<file path="config.mk">
export PLATFORM = asap7
export DESIGN_NAME = hit_channel_arbiter_flat
export DESIGN_NICKNAME = d
export VERILOG_FILES = /design/src/rtl/hit_channel_arbiter_if.sv /design/src/rtl/hit_channel_arbiter.sv /design/src/flat_wrapper.sv
export SDC_FILE = /design/constraint.sdc
export NUM_CORES = 1
export LEC_CHECK = 0
export BUFFER_PORTS_ARGS = -buffer_cell BUFx3_ASAP7_75t_R
export CAP_MARGIN = 15
export CORE_MARGIN = 1
export CORE_UTILIZATION = 60
export CORNER = WC
export CTS_CLUSTER_DIAMETER = 5
export DETAILED_ROUTE_END_ITERATION = 8
export GPL_TIMING_DRIVEN = 0
export PLACE_DENSITY = 0.77
export SLEW_MARGIN = 40
export SYNTH_ARGS = -nofsm -noshare
export SYNTH_HDL_FRONTEND = slang
export SYNTH_SLANG_ARGS = --single-unit
</file>
<file path="constraint.sdc">
# times in ps, capacitances in fF
create_clock -name clock -period 2260 [get_ports clock]
set_input_delay 226 -clock clock [delete_from_list [all_inputs] [get_ports clock]]
set_output_delay 226 -clock clock [all_outputs]
set_load 1 [all_outputs]
</file>
<file path="src/rtl/hit_channel_arbiter_if.sv">
// Channel-side and storage-side handshake bundle for hit_channel_arbiter.
// master = arbiter view, slave = the sources/storage environment view.
interface hit_channel_arbiter_if #(
  parameter int unsigned NCHANNELS = 4,
  parameter int unsigned SSIDBITS  = 12,
  parameter int unsigned NCOLS_HLM = 8
);
  localparam int unsigned GW = $clog2(NCHANNELS);

  logic [NCHANNELS-1:0]           chNewAddress;
  logic [NCHANNELS*SSIDBITS-1:0]  chSSID;
  logic [NCHANNELS*NCOLS_HLM-1:0] chHitInfo;
  logic [NCHANNELS-1:0]           chReady;
  logic                           storageReady;
  logic                           newAddress;
  logic [SSIDBITS-1:0]            SSID;
  logic [NCOLS_HLM-1:0]           hitInfo;
  logic [GW-1:0]                  grantChannel;

  modport master (
    input  chNewAddress, chSSID, chHitInfo, storageReady,
    output chReady, newAddress, SSID, hitInfo, grantChannel
  );

  modport slave (
    output chNewAddress, chSSID, chHitInfo, storageReady,
    input  chReady, newAddress, SSID, hitInfo, grantChannel
  );
endinterface

</file>
<file path="src/rtl/hit_channel_arbiter.sv">
// Per-channel hit FIFOs served round-robin into a single storage write port,
// with clear/run/drain/read sequencing so no hit is lost or written mid-read.
module hit_channel_arbiter #(
  parameter int unsigned NCHANNELS = 4,
  parameter int unsigned SSIDBITS  = 12,
  parameter int unsigned NCOLS_HLM = 8,
  parameter int unsigned FIFODEPTH = 4,
  parameter int unsigned DROPBITS  = 16
) (
  input  logic                  clock,
  input  logic                  resetN,
  input  logic                  clearMemory,
  input  logic                  readMemory,
  output logic                  readActive,
  output logic [DROPBITS-1:0]   dropCount,
  hit_channel_arbiter_if.master bus
);
  localparam int unsigned GW = $clog2(NCHANNELS);
  localparam int unsigned AW = $clog2(FIFODEPTH);
  localparam logic [AW:0] PTRONE = (AW+1)'(1);

  typedef enum logic [1:0] {CLEAR, RUN, DRAIN, READ} arbStateT;

  arbStateT state, nextState;

  logic [NCHANNELS-1:0] empty, full, push, pop, chReadyInt, dropMask;
  logic [SSIDBITS-1:0]  headSSID [NCHANNELS];
  logic [NCOLS_HLM-1:0] headHit  [NCHANNELS];
  logic [GW-1:0]        rrPtr, grantIdx;
  logic                 anyPending, issueEn, countDrops, flush, issue;
  logic [DROPBITS:0]    dropSum;

  // Pointers carry one extra wrap bit so full and empty are distinguishable.
  for (genvar c = 0; c < NCHANNELS; c++) begin : gChan
    logic [SSIDBITS-1:0]  memSSID [FIFODEPTH];
    logic [NCOLS_HLM-1:0] memHit  [FIFODEPTH];
    logic [AW:0]          wrPtr, rdPtr;

    assign empty[c]    = (wrPtr == rdPtr);
    assign full[c]     = (wrPtr[AW] != rdPtr[AW]) && (wrPtr[AW-1:0] == rdPtr[AW-1:0]);
    assign push[c]     = bus.chNewAddress[c] & chReadyInt[c];
    assign pop[c]      = issue && (grantIdx == GW'(c));
    assign headSSID[c] = memSSID[rdPtr[AW-1:0]];
    assign headHit[c]  = memHit[rdPtr[AW-1:0]];

    always_ff @(posedge clock or negedge resetN) begin
      if (!resetN) begin
        wrPtr <= '0;
        rdPtr <= '0;
      end else if (flush) begin
        wrPtr <= '0;
        rdPtr <= '0;
      end else begin
        if (push[c]) wrPtr <= wrPtr + PTRONE;
        if (pop[c])  rdPtr <= rdPtr + PTRONE;
      end
    end

    always_ff @(posedge clock) begin
      if (push[c]) begin
        memSSID[wrPtr[AW-1:0]] <= bus.chSSID[c*SSIDBITS +: SSIDBITS];
        memHit[wrPtr[AW-1:0]]  <= bus.chHitInfo[c*NCOLS_HLM +: NCOLS_HLM];
      end
    end
  end

  // First non-empty channel at or above the round-robin pointer, with wrap.
  always_comb begin
    int unsigned probe;
    grantIdx   = '0;
    anyPending = 1'b0;
    probe      = 0;
    for (int unsigned i = 0; i < NCHANNELS; i++) begin
      probe = 32'(rrPtr) + i;
      if (probe >= NCHANNELS) probe = probe - NCHANNELS;
      if (!anyPending && !empty[GW'(probe)]) begin
        anyPending = 1'b1;
        grantIdx   = GW'(probe);
      end
    end
  end

  always_ff @(posedge clock or negedge resetN) begin
    if (!resetN) state <= CLEAR;
    else         state <= nextState;
  end

  always_comb begin
    nextState  = state;
    chReadyInt = '0;
    readActive = 1'b0;
    issueEn    = 1'b0;
    countDrops = 1'b0;
    case (state)
      CLEAR: begin
        if (bus.storageReady) nextState = RUN;
      end
      RUN: begin
        chReadyInt = ~full;
        issueEn    = 1'b1;
        countDrops = 1'b1;
        if (readMemory) nextState = DRAIN;
      end
      DRAIN: begin
        issueEn    = 1'b1;
        countDrops = 1'b1;
        if ((&empty) && !bus.newAddress && bus.storageReady) nextState = READ;
      end
      READ: begin
        readActive = 1'b1;
        if (!readMemory) nextState = RUN;
      end
      default: nextState = CLEAR;
    endcase
    if (clearMemory) nextState = CLEAR;
  end

  assign bus.chReady = chReadyInt;
  assign flush       = clearMemory || (state == CLEAR);
  // Clear on the same edge kills any issue that would otherwise launch.
  assign issue       = issueEn && bus.storageReady && !bus.newAddress && anyPending && !clearMemory;
  assign dropMask    = countDrops ? (bus.chNewAddress & ~chReadyInt) : '0;
  assign dropSum     = {1'b0, dropCount} + (DROPBITS+1)'($countones(dropMask));

  always_ff @(posedge clock or negedge resetN) begin
    if (!resetN) begin
      bus.newAddress   <= 1'b0;
      bus.SSID         <= '0;
      bus.hitInfo      <= '0;
      bus.grantChannel <= '0;
      rrPtr            <= '0;
      dropCount        <= '0;
    end else begin
      bus.newAddress <= issue;
      if (issue) begin
        bus.SSID         <= headSSID[grantIdx];
        bus.hitInfo      <= headHit[grantIdx];
        bus.grantChannel <= grantIdx;
        rrPtr            <= (grantIdx == GW'(NCHANNELS-1)) ? '0 : grantIdx + GW'(1);
      end
      dropCount <= dropSum[DROPBITS] ? '1 : dropSum[DROPBITS-1:0];
    end
  end
endmodule

</file>
<file path="src/flat_wrapper.sv">
// flat-port wrapper written by rule: the top's interface ports become plain ports
module hit_channel_arbiter_flat 
#(
  parameter int unsigned NCHANNELS = 4,
  parameter int unsigned SSIDBITS  = 12,
  parameter int unsigned NCOLS_HLM = 8,
  parameter int unsigned FIFODEPTH = 4,
  parameter int unsigned DROPBITS  = 16
)
  (clock, resetN, clearMemory, readMemory, readActive, dropCount, bus_chNewAddress, bus_chSSID, bus_chHitInfo, bus_storageReady, bus_chReady, bus_newAddress, bus_SSID, bus_hitInfo, bus_grantChannel);
  hit_channel_arbiter_if #(.NCHANNELS(NCHANNELS), .SSIDBITS(SSIDBITS), .NCOLS_HLM(NCOLS_HLM)) bus_i ();
  input  logic clock;
  input  logic resetN;
  input  logic clearMemory;
  input  logic readMemory;
  output logic readActive;
  output logic [DROPBITS-1:0] dropCount;
  input wire logic [$bits(bus_i.chNewAddress)-1:0] bus_chNewAddress;
  input wire logic [$bits(bus_i.chSSID)-1:0] bus_chSSID;
  input wire logic [$bits(bus_i.chHitInfo)-1:0] bus_chHitInfo;
  input wire logic [$bits(bus_i.storageReady)-1:0] bus_storageReady;
  output wire logic [$bits(bus_i.chReady)-1:0] bus_chReady;
  output wire logic [$bits(bus_i.newAddress)-1:0] bus_newAddress;
  output wire logic [$bits(bus_i.SSID)-1:0] bus_SSID;
  output wire logic [$bits(bus_i.hitInfo)-1:0] bus_hitInfo;
  output wire logic [$bits(bus_i.grantChannel)-1:0] bus_grantChannel;
  assign bus_i.chNewAddress = bus_chNewAddress;
  assign bus_i.chSSID = bus_chSSID;
  assign bus_i.chHitInfo = bus_chHitInfo;
  assign bus_i.storageReady = bus_storageReady;
  assign bus_chReady = bus_i.chReady;
  assign bus_newAddress = bus_i.newAddress;
  assign bus_SSID = bus_i.SSID;
  assign bus_hitInfo = bus_i.hitInfo;
  assign bus_grantChannel = bus_i.grantChannel;
  hit_channel_arbiter #(.NCHANNELS(NCHANNELS), .SSIDBITS(SSIDBITS), .NCOLS_HLM(NCOLS_HLM), .FIFODEPTH(FIFODEPTH), .DROPBITS(DROPBITS)) u_core (.clock(clock), .resetN(resetN), .clearMemory(clearMemory), .readMemory(readMemory), .readActive(readActive), .dropCount(dropCount), .bus(bus_i));
endmodule
</file>
==> results of run 1 <==
[critical path, delay by kind of cell (launching register included)]
family / cells / cell delay [ps]
and+or+nand+nor: 10 / 543
buffers and inverters: 4 / 175
adders and majority gates: 2 / 146
DFF: 1 / 109
[metrics by stage]
stage                     hold slack [ps]  area [um^2]  total power [mW]  util [%]
after floorplan                      79.8          268             0.290         -
after global placement               83.3          284             0.315      65.2
after detailed placement             84.2          284             0.317      65.3
after CTS                            64.2          297             0.452      68.3
after global routing                 54.0          297             0.464      68.3
final                                70.6          297             0.452      68.3
[layout make-up]
cell class | instances | area (um^2) | area share, %
Buffer | 139 | 10.5 | 3.54
Clock buffer | 85 | 12.3 | 4.15
Clock inverter | 9 | 0.671 | 0.225
Inverter | 226 | 9.91 | 3.33
Multi-Input combinational cell | 1302 | 126 | 42.2
Sequential cell | 387 | 119 | 39.9
Tap cell | 154 | 4.49 | 1.51
Tie cell | 67 | 2.93 | 0.985
Timing Repair Buffer | 134 | 12.2 | 4.11
[kinds of logic after synthesis]
family	synth area share, %
and+or+nand+nor	23.4
AOI/OAI and AO/OA	21.5
DFF	44.8
buffers and inverters	7.72
xor gates and xnor gates	2.31
adders and majority gates	0.281
other	0.0165
[registers in the layout, indices dropped and copies added (netlist names), 8 cells and up]
| register | cells |
|---|---|
| u_core.bus.SSID | 12 |
| u_core.gChan.rdPtr | 12 |
| u_core.gChan.wrPtr | 12 |
| u_core.gChan.memHit | 128 |
| u_core.dropCount | 16 |
| u_core.gChan.memSSID | 192 |
| u_core.bus.hitInfo | 8 |
[cells in the final DEF, fill, tap and decap left out, types with 3 or more instances in the layout]
| master | instances |
|---|---|
| DFFHQNx1 | 320 |
| AO21x1 | 270 |
| NAND2x1 | 267 |
| NOR2x1 | 243 |
| INVx1 | 226 |
| BUFx2 | 149 |
| OA211x2 | 148 |
| BUFx3 | 135 |
| OA21x2 | 114 |
| OR3x1 | 80 |
| DFFASRHQNx1 | 67 |
| TIEHIx1 | 67 |
| BUFx8 | 48 |
| XNOR2x2 | 26 |
| AND2x2 | 25 |
| AND4x1 | 24 |
| AND3x1 | 19 |
| OR2x2 | 14 |
| OAI21x1 | 13 |
| OR4x1 | 10 |
| XOR2x2 | 10 |
| AO221x1 | 8 |
| OA22x2 | 8 |
| BUFx4f | 8 |
| INVx3 | 8 |
| BUFx10 | 6 |
| OR5x1 | 5 |
| BUFx4 | 5 |
| BUFx6f | 4 |
| NAND3x1 | 3 |
| FAx1 | 3 |
[routing by layer]
metal	part of all wire, %	wire length, um	global-route usage (%)
M2	36	2170	33.3
M3	47	2820	26.4
M4	14	842	3.36
M5	3.8	229	3.60
M6	0	0	0
M7	0	0	0
[report_power, final]
group	internal, mW	switching (mW)
Sequential	0.193	0.0203
Combinational	0.0584	0.0376
Clock	0.0797	0.0589
Total	0.331	0.117
[final timing paths]
| path | end | cells past startpoint | slack, ps | start |
|---|---|---|---|---|
| max | u_core.dropCount[8] | 16 | 1244 | u_core.state[0] |
| max reg2reg | u_core.dropCount[8] | 16 | 1244 | u_core.state[0] |
| min in group clock | u_core.state[1] | 2 | 83 | clearMemory |
| max in group asynchronous | u_core.bus.SSID[7] | 2 | 2107 | resetN |
| min | u_core.dropCount[13] | 1 | 71 | resetN |
| min reg2reg | u_core.bus.grantChannel[0] | 1 | 85 | u_core.bus.grantChannel[0] |
==> summary.txt, run 1 <==
CTS
  • CTS tree: built
  • CTS buffer count: 52
  • Post-CTS setup buffer count: 0
  • Latest clock arrival within the worst-skew pair: 158 ps
  • Hold buffer count at CTS: 0
  • CTS max path bufs: 3
  • Reg clk slew, reported paths: 22 ps
  • Root Buffer: BUFx4
  • H-tree depth: 2
  • Cts repair resizes: 0
  • Sink Count: 387

Place
  • Placed Cells incl. Taps: 2409
  • IO Port Bufs: 132
  • Hpwl dp: 4330 um
  • DP Worst Slack: 1240 ps
  • Routability cong.: 0.591

Floorplanning
  • I/O pins: 133
  • Core box area: 436 um^2
  • Starting density of the core: 60.8%
  • Die ar.: 529 um^2
  • Die width: 23.0 um
  • Die height: 23.0 um
  • Row count: 77

Final layout
  • Final nets: 2401
  • Final non-filler cell total: 2503
  • Layout cell share with drive strength beyond 1: 30.6%
  • Final-layout fill cell count: 2386
  • ANT cells: 0
  • Area delta synth->final: 12.3%

Yosys
  • Cell taking the most area after synthesis: DFFHQNx1
  • Yosys cell types: 38
  • Sequential area share after synthesis: 44.8%
  • Async SR Flop Fraction: 17.3%
  • Synth Instances: 2055
  • Avg Inst Size Synth: 0.129 um^2
  • Area share of the largest cell type after synthesis: 35.2%
  • Count leader, synth: DFFHQNx1
  • Synthesized flop and latch total: 387
  • Synth warn: 1
  • Top cells by area, synth: DFFHQNx1, DFFASRHQNx1, AO21x1
  • Commonest register cell after synthesis: DFFHQNx1
  • Commonest cells in the netlist: DFFHQNx1, AO21x1, NAND2x1, NOR2x1, INVx1
  • Mapped Area: 265 um^2

Run
  • Max-capacitance violation count: 0

Timing
  • Slew @ Worst Pin: 152 ps
  • Fin. max-slew vios: 0
  • Tcrit/Tclk final: 45.0%
  • RSZ-0062 raised after global routing: false
  • Max Fclk: 984 MHz
  • Final worst slack: 1244 ps
  • Setup TNS: 0 ps
  • Min Tclk post-route: 1016 ps
  • Worst slew margin: 52.6%
  • Hold Fails Final Rpt: 0
  • Worst Skew: 12.7 ps
  • Final setup viols: 0

Critical path
  • Worst setup EP type: flip-flop
  • Worst-path fanout max: 10
  • Crit-path most repeated cell: OR2x2
  • CP max stage cell: DFFASRHQNx1
  • Worst path required time: 2379 ps
  • Critical path data arrival time: 1135 ps
  • CP cell instances: INVx1 -> NAND2x1 -> NOR2x1 -> OR4x1 -> FAx1 -> NAND2x1 -> FAx1 -> INVx1 -> OR3x1 -> OR2x2 -> OR3x1 -> OR2x2 -> BUFx2 -> NOR3x1 -> BUFx2 -> OR2x2
  • Critical Path Max Stage Delay: 109 ps
  • Critical path class: flip-flop to flip-flop
  • Startpoint types: flip-flop

Detailed routing
  • Routed vias: 18900
  • # DRC: 0
  • 1st-pass router iterations: 4
  • Routed WL: 6060 um
  • Via density: 7.54
  • Antenna Violating Nets Remaining: 0
  • Initial DRC Count: 433
  • Avg WL per Cell: 2.42 um

Global route
  • Pin count of the biggest net entering global routing: 30
  • First-pass GRT wire length: 9150 um
  • Vias in the first global route: 17000
  • Gr usage total: 13.6%
  • Global route overflow: 0

Power
  • Maximum vdd drop: 0.769 mV
  • Pwr/cell area: 1520 mW/mm^2
  • P_leak: 3610 nW

Worst hold path
  • HP Class: input port to async pin

Status
  • Status: finished, final reports clean
No activity file was read; power rests on OpenSTA's default activity.
==> run 2, diff against run 1 <==
--- a/config.mk
+++ b/config.mk
@@ -8,12 +8,12 @@
 export BUFFER_PORTS_ARGS = -buffer_cell BUFx3_ASAP7_75t_R
 export CAP_MARGIN = 15
 export CORE_MARGIN = 1
-export CORE_UTILIZATION = 60
+export CORE_UTILIZATION = 55
 export CORNER = WC
 export CTS_CLUSTER_DIAMETER = 5
 export DETAILED_ROUTE_END_ITERATION = 8
 export GPL_TIMING_DRIVEN = 0
-export PLACE_DENSITY = 0.77
+export PLACE_DENSITY = 0.74
 export SLEW_MARGIN = 40
 export SYNTH_ARGS = -nofsm -noshare
 export SYNTH_HDL_FRONTEND = slang
==> constraint.sdc (replaced) <==
# times in ps, capacitances in fF
create_clock -name clock -period 920 [get_ports clock]
set_input_delay 92 -clock clock [delete_from_list [all_inputs] [get_ports clock]]
set_output_delay 92 -clock clock [all_outputs]
set_load 1 [all_outputs]
==> run 2 against run 1 <==
Power grew to 2.9 times the previous value. Sequential power grew 150%. Sequential share of layout area shrank 2.3 points. Clock skew grew 3.4 ps. Combinational power grew to 2.5 times the previous value. Fmax grew 15%. Routed wire length grew 3.4%. Via count grew 2.8%. Non-clock buffer count grew 114.
==> summary.txt, run 2 (synthesis results as in run 1) <==
Place
  • Routability cong.: 0.615
  • Placed Cells incl. Taps: 2415
  • IO Port Bufs: 132
  • Hpwl dp: 4420 um
  • Area after DPL: 285 um^2
  • DP Worst Slack: -67.3 ps

Floorplanning
  • I/O pins: 133
  • Starting density of the core: 56.1%
  • Die width: 23.9 um
  • Row count: 80
  • Die height: 23.9 um
  • Core box area: 472 um^2
  • Die ar.: 573 um^2

CTS
  • H-tree depth: 2
  • Root Buffer: BUFx8
  • CTS buffer count: 48
  • Reg clk slew, reported paths: 18 ps
  • CTS tree: built
  • Sink Count: 387
  • CTS max path bufs: 3
  • Latest clock arrival within the worst-skew pair: 142 ps

Critical path
  • Worst setup EP type: flip-flop
  • Critical path data arrival time: 984 ps
  • Critical path class: flip-flop to flip-flop
  • Worst-path fanout max: 6
  • Startpoint types: flip-flop
  • Worst path required time: 1019 ps

Final layout
  • Number of flip-flops in the largest register: 192
  • Final non-filler cell total: 2618
  • Final nets: 2511
  • Commonest non-fill, non-tap cell in the layout: DFFHQNx1
  • Post-Layout Inst Area: 316 um^2
  • Most frequent cells in the layout: DFFHQNx1, AO21x1, NAND2x1
  • ANT cells: 0
  • Area delta synth->final: 19.2%
  • Final-layout fill cell count: 2483
  • Layout cell share with drive strength beyond 1: 33.9%

Detailed routing
  • Routed WL: 6270 um
  • Via density: 7.42
  • # DRC: 0
  • M2 WL: 2370 um
  • Avg WL per Cell: 2.40 um
  • 1st-pass router iterations: 4
  • M3 wire len: 3000 um
  • Routed M4 length: 738 um
  • Antenna Violating Nets Remaining: 0
  • Top sig layer: M5
  • Routed vias: 19400
  • Initial DRC Count: 486

Timing
  • Max Fclk: 1130 MHz
  • Hold Fails Final Rpt: 0
  • Final setup viols: 0
  • Slew @ Worst Pin: 149 ps
  • Worst Skew: 16.2 ps
  • Final worst slack: 35.6 ps
  • Setup TNS: 0 ps
  • Tcrit/Tclk final: 96.1%
  • Min Tclk post-route: 884 ps
  • Hold WS: 12.3 ps
  • Fin. max-slew vios: 0
  • RSZ-0062 raised after global routing: false
  • Worst slew margin: 53.4%

Power
  • Pwr/cell area: 4170 mW/mm^2
  • Maximum vdd drop: 3.15 mV
  • P_leak: 3970 nW

Global route
  • Pin count of the biggest net entering global routing: 30
  • Vias in the first global route: 17500
  • Gr usage total: 12.9%
  • First-pass GRT wire length: 9540 um
  • Global route overflow: 0

Run
  • Max-capacitance violation count: 0

Worst hold path
  • HP Class: input port to flip-flop

Status
  • Status: finished, final reports clean
run 2: changes by cell type in the layout (fill, tap and decap cells not counted), sizes merged:
cell / change
BUF: +95
INV: +9
CKINVDC: +5
run 2: path summary, 6_finish.rpt:
path	startpoint	endpoint	slack (ps)	cells after the start
worst min-delay path	bus_chHitInfo[0]	u_core.gChan[0].memHit[0][0]	12	3
worst max register to register	u_core.gChan[3].rdPtr[2]	u_core.dropCount[10]	36	15
worst min register to register	u_core.bus.grantChannel[0]	u_core.bus.grantChannel[0]	85	1
max in group asynchronous	resetN	u_core.gChan[3].wrPtr[1]	819	5
min in group asynchronous	resetN	u_core.dropCount[2]	21	4
worst max-delay path	u_core.gChan[3].rdPtr[2]	u_core.dropCount[10]	36	15
run 2: layout make-up:
cell class | instances | area (um^2) | area share, %
multi-input combinational | 1302 | 126 | 39.9
sequential | 387 | 119 | 37.6
timing repair buffer | 249 | 20.7 | 6.55
clock buffer | 66 | 18.8 | 5.96
buffer | 138 | 10.5 | 3.33
inverter | 226 | 9.93 | 3.15
tap | 160 | 4.67 | 1.48
clock inverter | 23 | 3.44 | 1.09
tie | 67 | 2.93 | 0.928
run 2: metal layers:
layer,vias up,GRT usage [%]
M5,0,2.69
M2,10500,31.6
M7,-,0
M1,7418,-
M3,1300,25.9
M6,0,0
M4,156,2.89
run 2: metrics by stage:
step,power (mW),utilization (%)
2_1_floorplan,0.709,-
3_3_place_gp,0.771,60.1
3_5_place_dp,0.775,60.3
4_1_cts,1.32,66.6
5_1_grt,1.35,66.8
6_report,1.32,66.8
run 2: power by group:
| group | switching (mW) | total, mW | internal, mW |
|---|---|---|---|
| logic | 0.0963 | 0.247 | 0.149 |
| registers | 0.0503 | 0.529 | 0.477 |
| clock network | 0.189 | 0.541 | 0.351 |
| total | 0.336 | 1.32 | 0.977 |
run 2: worst max-delay path, stage by stage (launching register included):
cell and delay, ps:
DFFASRHQNx1 102, XOR2x2 60, AND3x1 49, NOR2x2 25, OR4x1 80, FAx1 91, NAND2x1 42, FAx1 51
INVx1 22, OR3x1 56, OR2x2 48, OR3x1 52, OR2x2 57, NOR3x2 35, BUFx6f 38, OR2x2 29
run 2: timing repair:
| item | CTS | global route |
|---|---|---|
| hold endpoints to repair | 342 | 0 |
| hold buffers | 86 | 0 |
| pin swaps | 4 | 5 |
| setup buffers | 14 | 14 |
| gates cloned | 0 | 1 |
| gates resized for setup | 3 | 3 |
| endpoints found under the setup margin | 14 | 10 |
==> run 3, diff against run 2 <==
--- a/config.mk
+++ b/config.mk
@@ -5,15 +5,15 @@
 export SDC_FILE = /design/constraint.sdc
 export NUM_CORES = 1
 export LEC_CHECK = 0
-export BUFFER_PORTS_ARGS = -buffer_cell BUFx3_ASAP7_75t_R
-export CAP_MARGIN = 15
+export CAP_MARGIN = 20
 export CORE_MARGIN = 1
-export CORE_UTILIZATION = 55
+export CORE_UTILIZATION = 57
 export CORNER = WC
 export CTS_CLUSTER_DIAMETER = 5
 export DETAILED_ROUTE_END_ITERATION = 8
+export DONT_BUFFER_PORTS = 1
 export GPL_TIMING_DRIVEN = 0
-export PLACE_DENSITY = 0.74
+export PLACE_DENSITY = 0.86
 export SLEW_MARGIN = 40
 export SYNTH_ARGS = -nofsm -noshare
 export SYNTH_HDL_FRONTEND = slang
==> run 3 against run 2 <==
Final area decreased by 1.2%. Cell count increased by 0.34%. Count of clock-buffer cells in the layout decreased by 13. Routed wire length decreased by 0.18%. Die area decreased by 3.2%. Sequential power about the same. Clock skew decreased by 1.2 ps. Global-route usage increased by 0.46 points. Critical path depth unchanged. Via count increased by 1.5%. Critical path type unchanged. Highest routed layer is now M7.
==> summary.txt, run 3 (synthesis results as in run 1) <==
Detailed routing
  • Via density: 7.50
  • # DRC: 0
  • 1st-pass router iterations: 4
  • Initial DRC Count: 499
  • Routed vias: 19700
  • Antenna Violating Nets Remaining: 0
  • Routed WL: 6260 um
  • Avg WL per Cell: 2.38 um

Power
  • P_leak: 3860 nW
  • Maximum vdd drop: 2.91 mV
  • Total Power: 1.23 mW
  • Pwr/cell area: 3950 mW/mm^2

Final layout
  • Final core utilization: 68.0%
  • Layout cell share with drive strength beyond 1: 34.2%
  • Final-layout fill cell count: 2111
  • Final nets: 2528
  • ANT cells: 0
  • Post-Layout Inst Area: 312 um^2
  • Multi-input logic area: 126 um^2
  • Register area: 119 um^2
  • Most frequent cells in the layout: BUFx2, DFFHQNx1, AO21x1
  • Number of flip-flops in the largest register: 192
  • Area delta synth->final: 17.8%
  • Commonest non-fill, non-tap cell in the layout: BUFx2

Critical path
  • CP delay by family, top: simple AND/OR/NAND/NOR gates
  • Worst-path fanout max: 6
  • CP cell instances: XNOR2x2 -> NAND3x1 -> AO21x1 -> OR4x1 -> FAx1 -> NAND2x1 -> FAx1 -> INVx1 -> OR3x1 -> OR2x2 -> OR3x2 -> OR2x6 -> NOR3x2 -> BUFx6f -> OR2x2
  • Worst path depth: 15
  • Startpoint types: flip-flop
  • Worst setup EP type: flip-flop
  • Worst path required time: 1016 ps
  • CP max stage cell: DFFASRHQNx1
  • Critical Path Max Stage Delay: 122 ps
  • CP bufs+invs: 2
  • Critical path data arrival time: 989 ps
  • R2R cell count: 15
  • Critical path class: flip-flop to flip-flop

Floorplanning
  • I/O pins: 133
  • Die height: 23.6 um
  • Die ar.: 555 um^2
  • Core box area: 458 um^2
  • Starting density of the core: 57.8%
  • Row count: 79
  • Die width: 23.6 um

Timing
  • Final setup viols: 0
  • Tcrit/Tclk final: 97.1%
  • Max Fclk: 1120 MHz
  • Worst Skew: 14.9 ps
  • Worst slew margin: 47.4%
  • Fin. max-slew vios: 0
  • Slew @ Worst Pin: 168 ps
  • Hold Fails Final Rpt: 0
  • Min Tclk post-route: 893 ps

CTS
  • Sink Count: 387
  • Root Buffer: BUFx8
  • CTS tree: built
  • H-tree depth: 2
  • CTS buffer count: 42
  • Reg clk slew, reported paths: 18 ps
  • CTS max path bufs: 3
  • Latest clock arrival within the worst-skew pair: 138 ps

Worst hold path
  • HP Class: input port to async pin

Place
  • Routability cong.: 0.685
  • IO Port Bufs: 0
  • Hpwl dp: 4350 um
  • Area after DPL: 273 um^2

Global route
  • Global route overflow: 0
  • Gr usage total: 13.4%
  • Pin count of the biggest net entering global routing: 55
  • First-pass GRT wire length: 9580 um
  • Vias in the first global route: 18300

Run
  • Max-capacitance violation count: 0

Status
  • Status: finished, final reports clean
[run 3: changes by cell type in the layout (fill, tap and decap cells not counted), sizes merged]
| cell | before | now |
|---|---|---|
| BUF | 453 | 463 |
| CKINVDC | 5 | 6 |
[run 3: path summary, 6_finish.rpt]
kind | from | to | slack (ps)
worst min register to register | u_core.bus.grantChannel[0] | u_core.bus.grantChannel[0] | 89
min in group clock | clearMemory | u_core.state[0] | 22
worst max-delay path | u_core.gChan[2].wrPtr[1] | u_core.dropCount[8] | 27
worst max register to register | u_core.gChan[2].wrPtr[1] | u_core.dropCount[8] | 27
worst min-delay path | resetN | u_core.dropCount[4] | 11
max in group asynchronous | resetN | u_core.dropCount[10] | 795
[run 3: where the power goes]
part	internal (mW)	leakage [nW]	switching (mW)
registers	0.477	1200	0.0515
logic	0.135	2290	0.0949
clock network	0.288	374	0.181
total	0.900	3860	0.328
[run 3: cell type report]
class / instances / share of cell area (%)
flip-flops and latches: 387 / 38.1
clock buffers: 53 / 4.90
multi-input cells: 1302 / 40.4
well taps: 158 / 1.48
inverters: 226 / 3.18
tie cells: 67 / 0.940
plain buffers: 138 / 3.37
repair buffers: 272 / 6.41
clock inverters: 24 / 1.21
[run 3: stage by stage]
stage	hold WS, ps	setup slack [ps]	instances	setup TNS [ps]
2_1_floorplan	63.8	8.23	2121	0
3_3_place_gp	65.3	-45.2	2279	-425
3_5_place_dp	65.4	-62.4	2279	-642
4_1_cts	0.527	3.27	2621	0
5_1_grt	8.37	-0.477	2627	-0.477
6_report	10.8	27.0	2627	0
[run 3: layer usage]
metal	track usage (%)	vias up	wire length, um
M1	-	7445	-
M2	30.2	10500	2020
M3	27.5	1537	3060
M4	3.87	181	934
M5	3.54	8	226
M6	0	4	5
M7	0.371	-	21
[run 3: what timing repair did]
item,CTS,global route
pin swaps,3,4
endpoints found under the setup margin,14,11
setup buffers,14,2
gates cloned,0,1
hold buffers,251,4
endpoints found under the hold margin,386,4
[run 3: tightest hold or removal path: cells and delay by family]
family,cells,cell delay [ps]
buffers and inverters,3,88
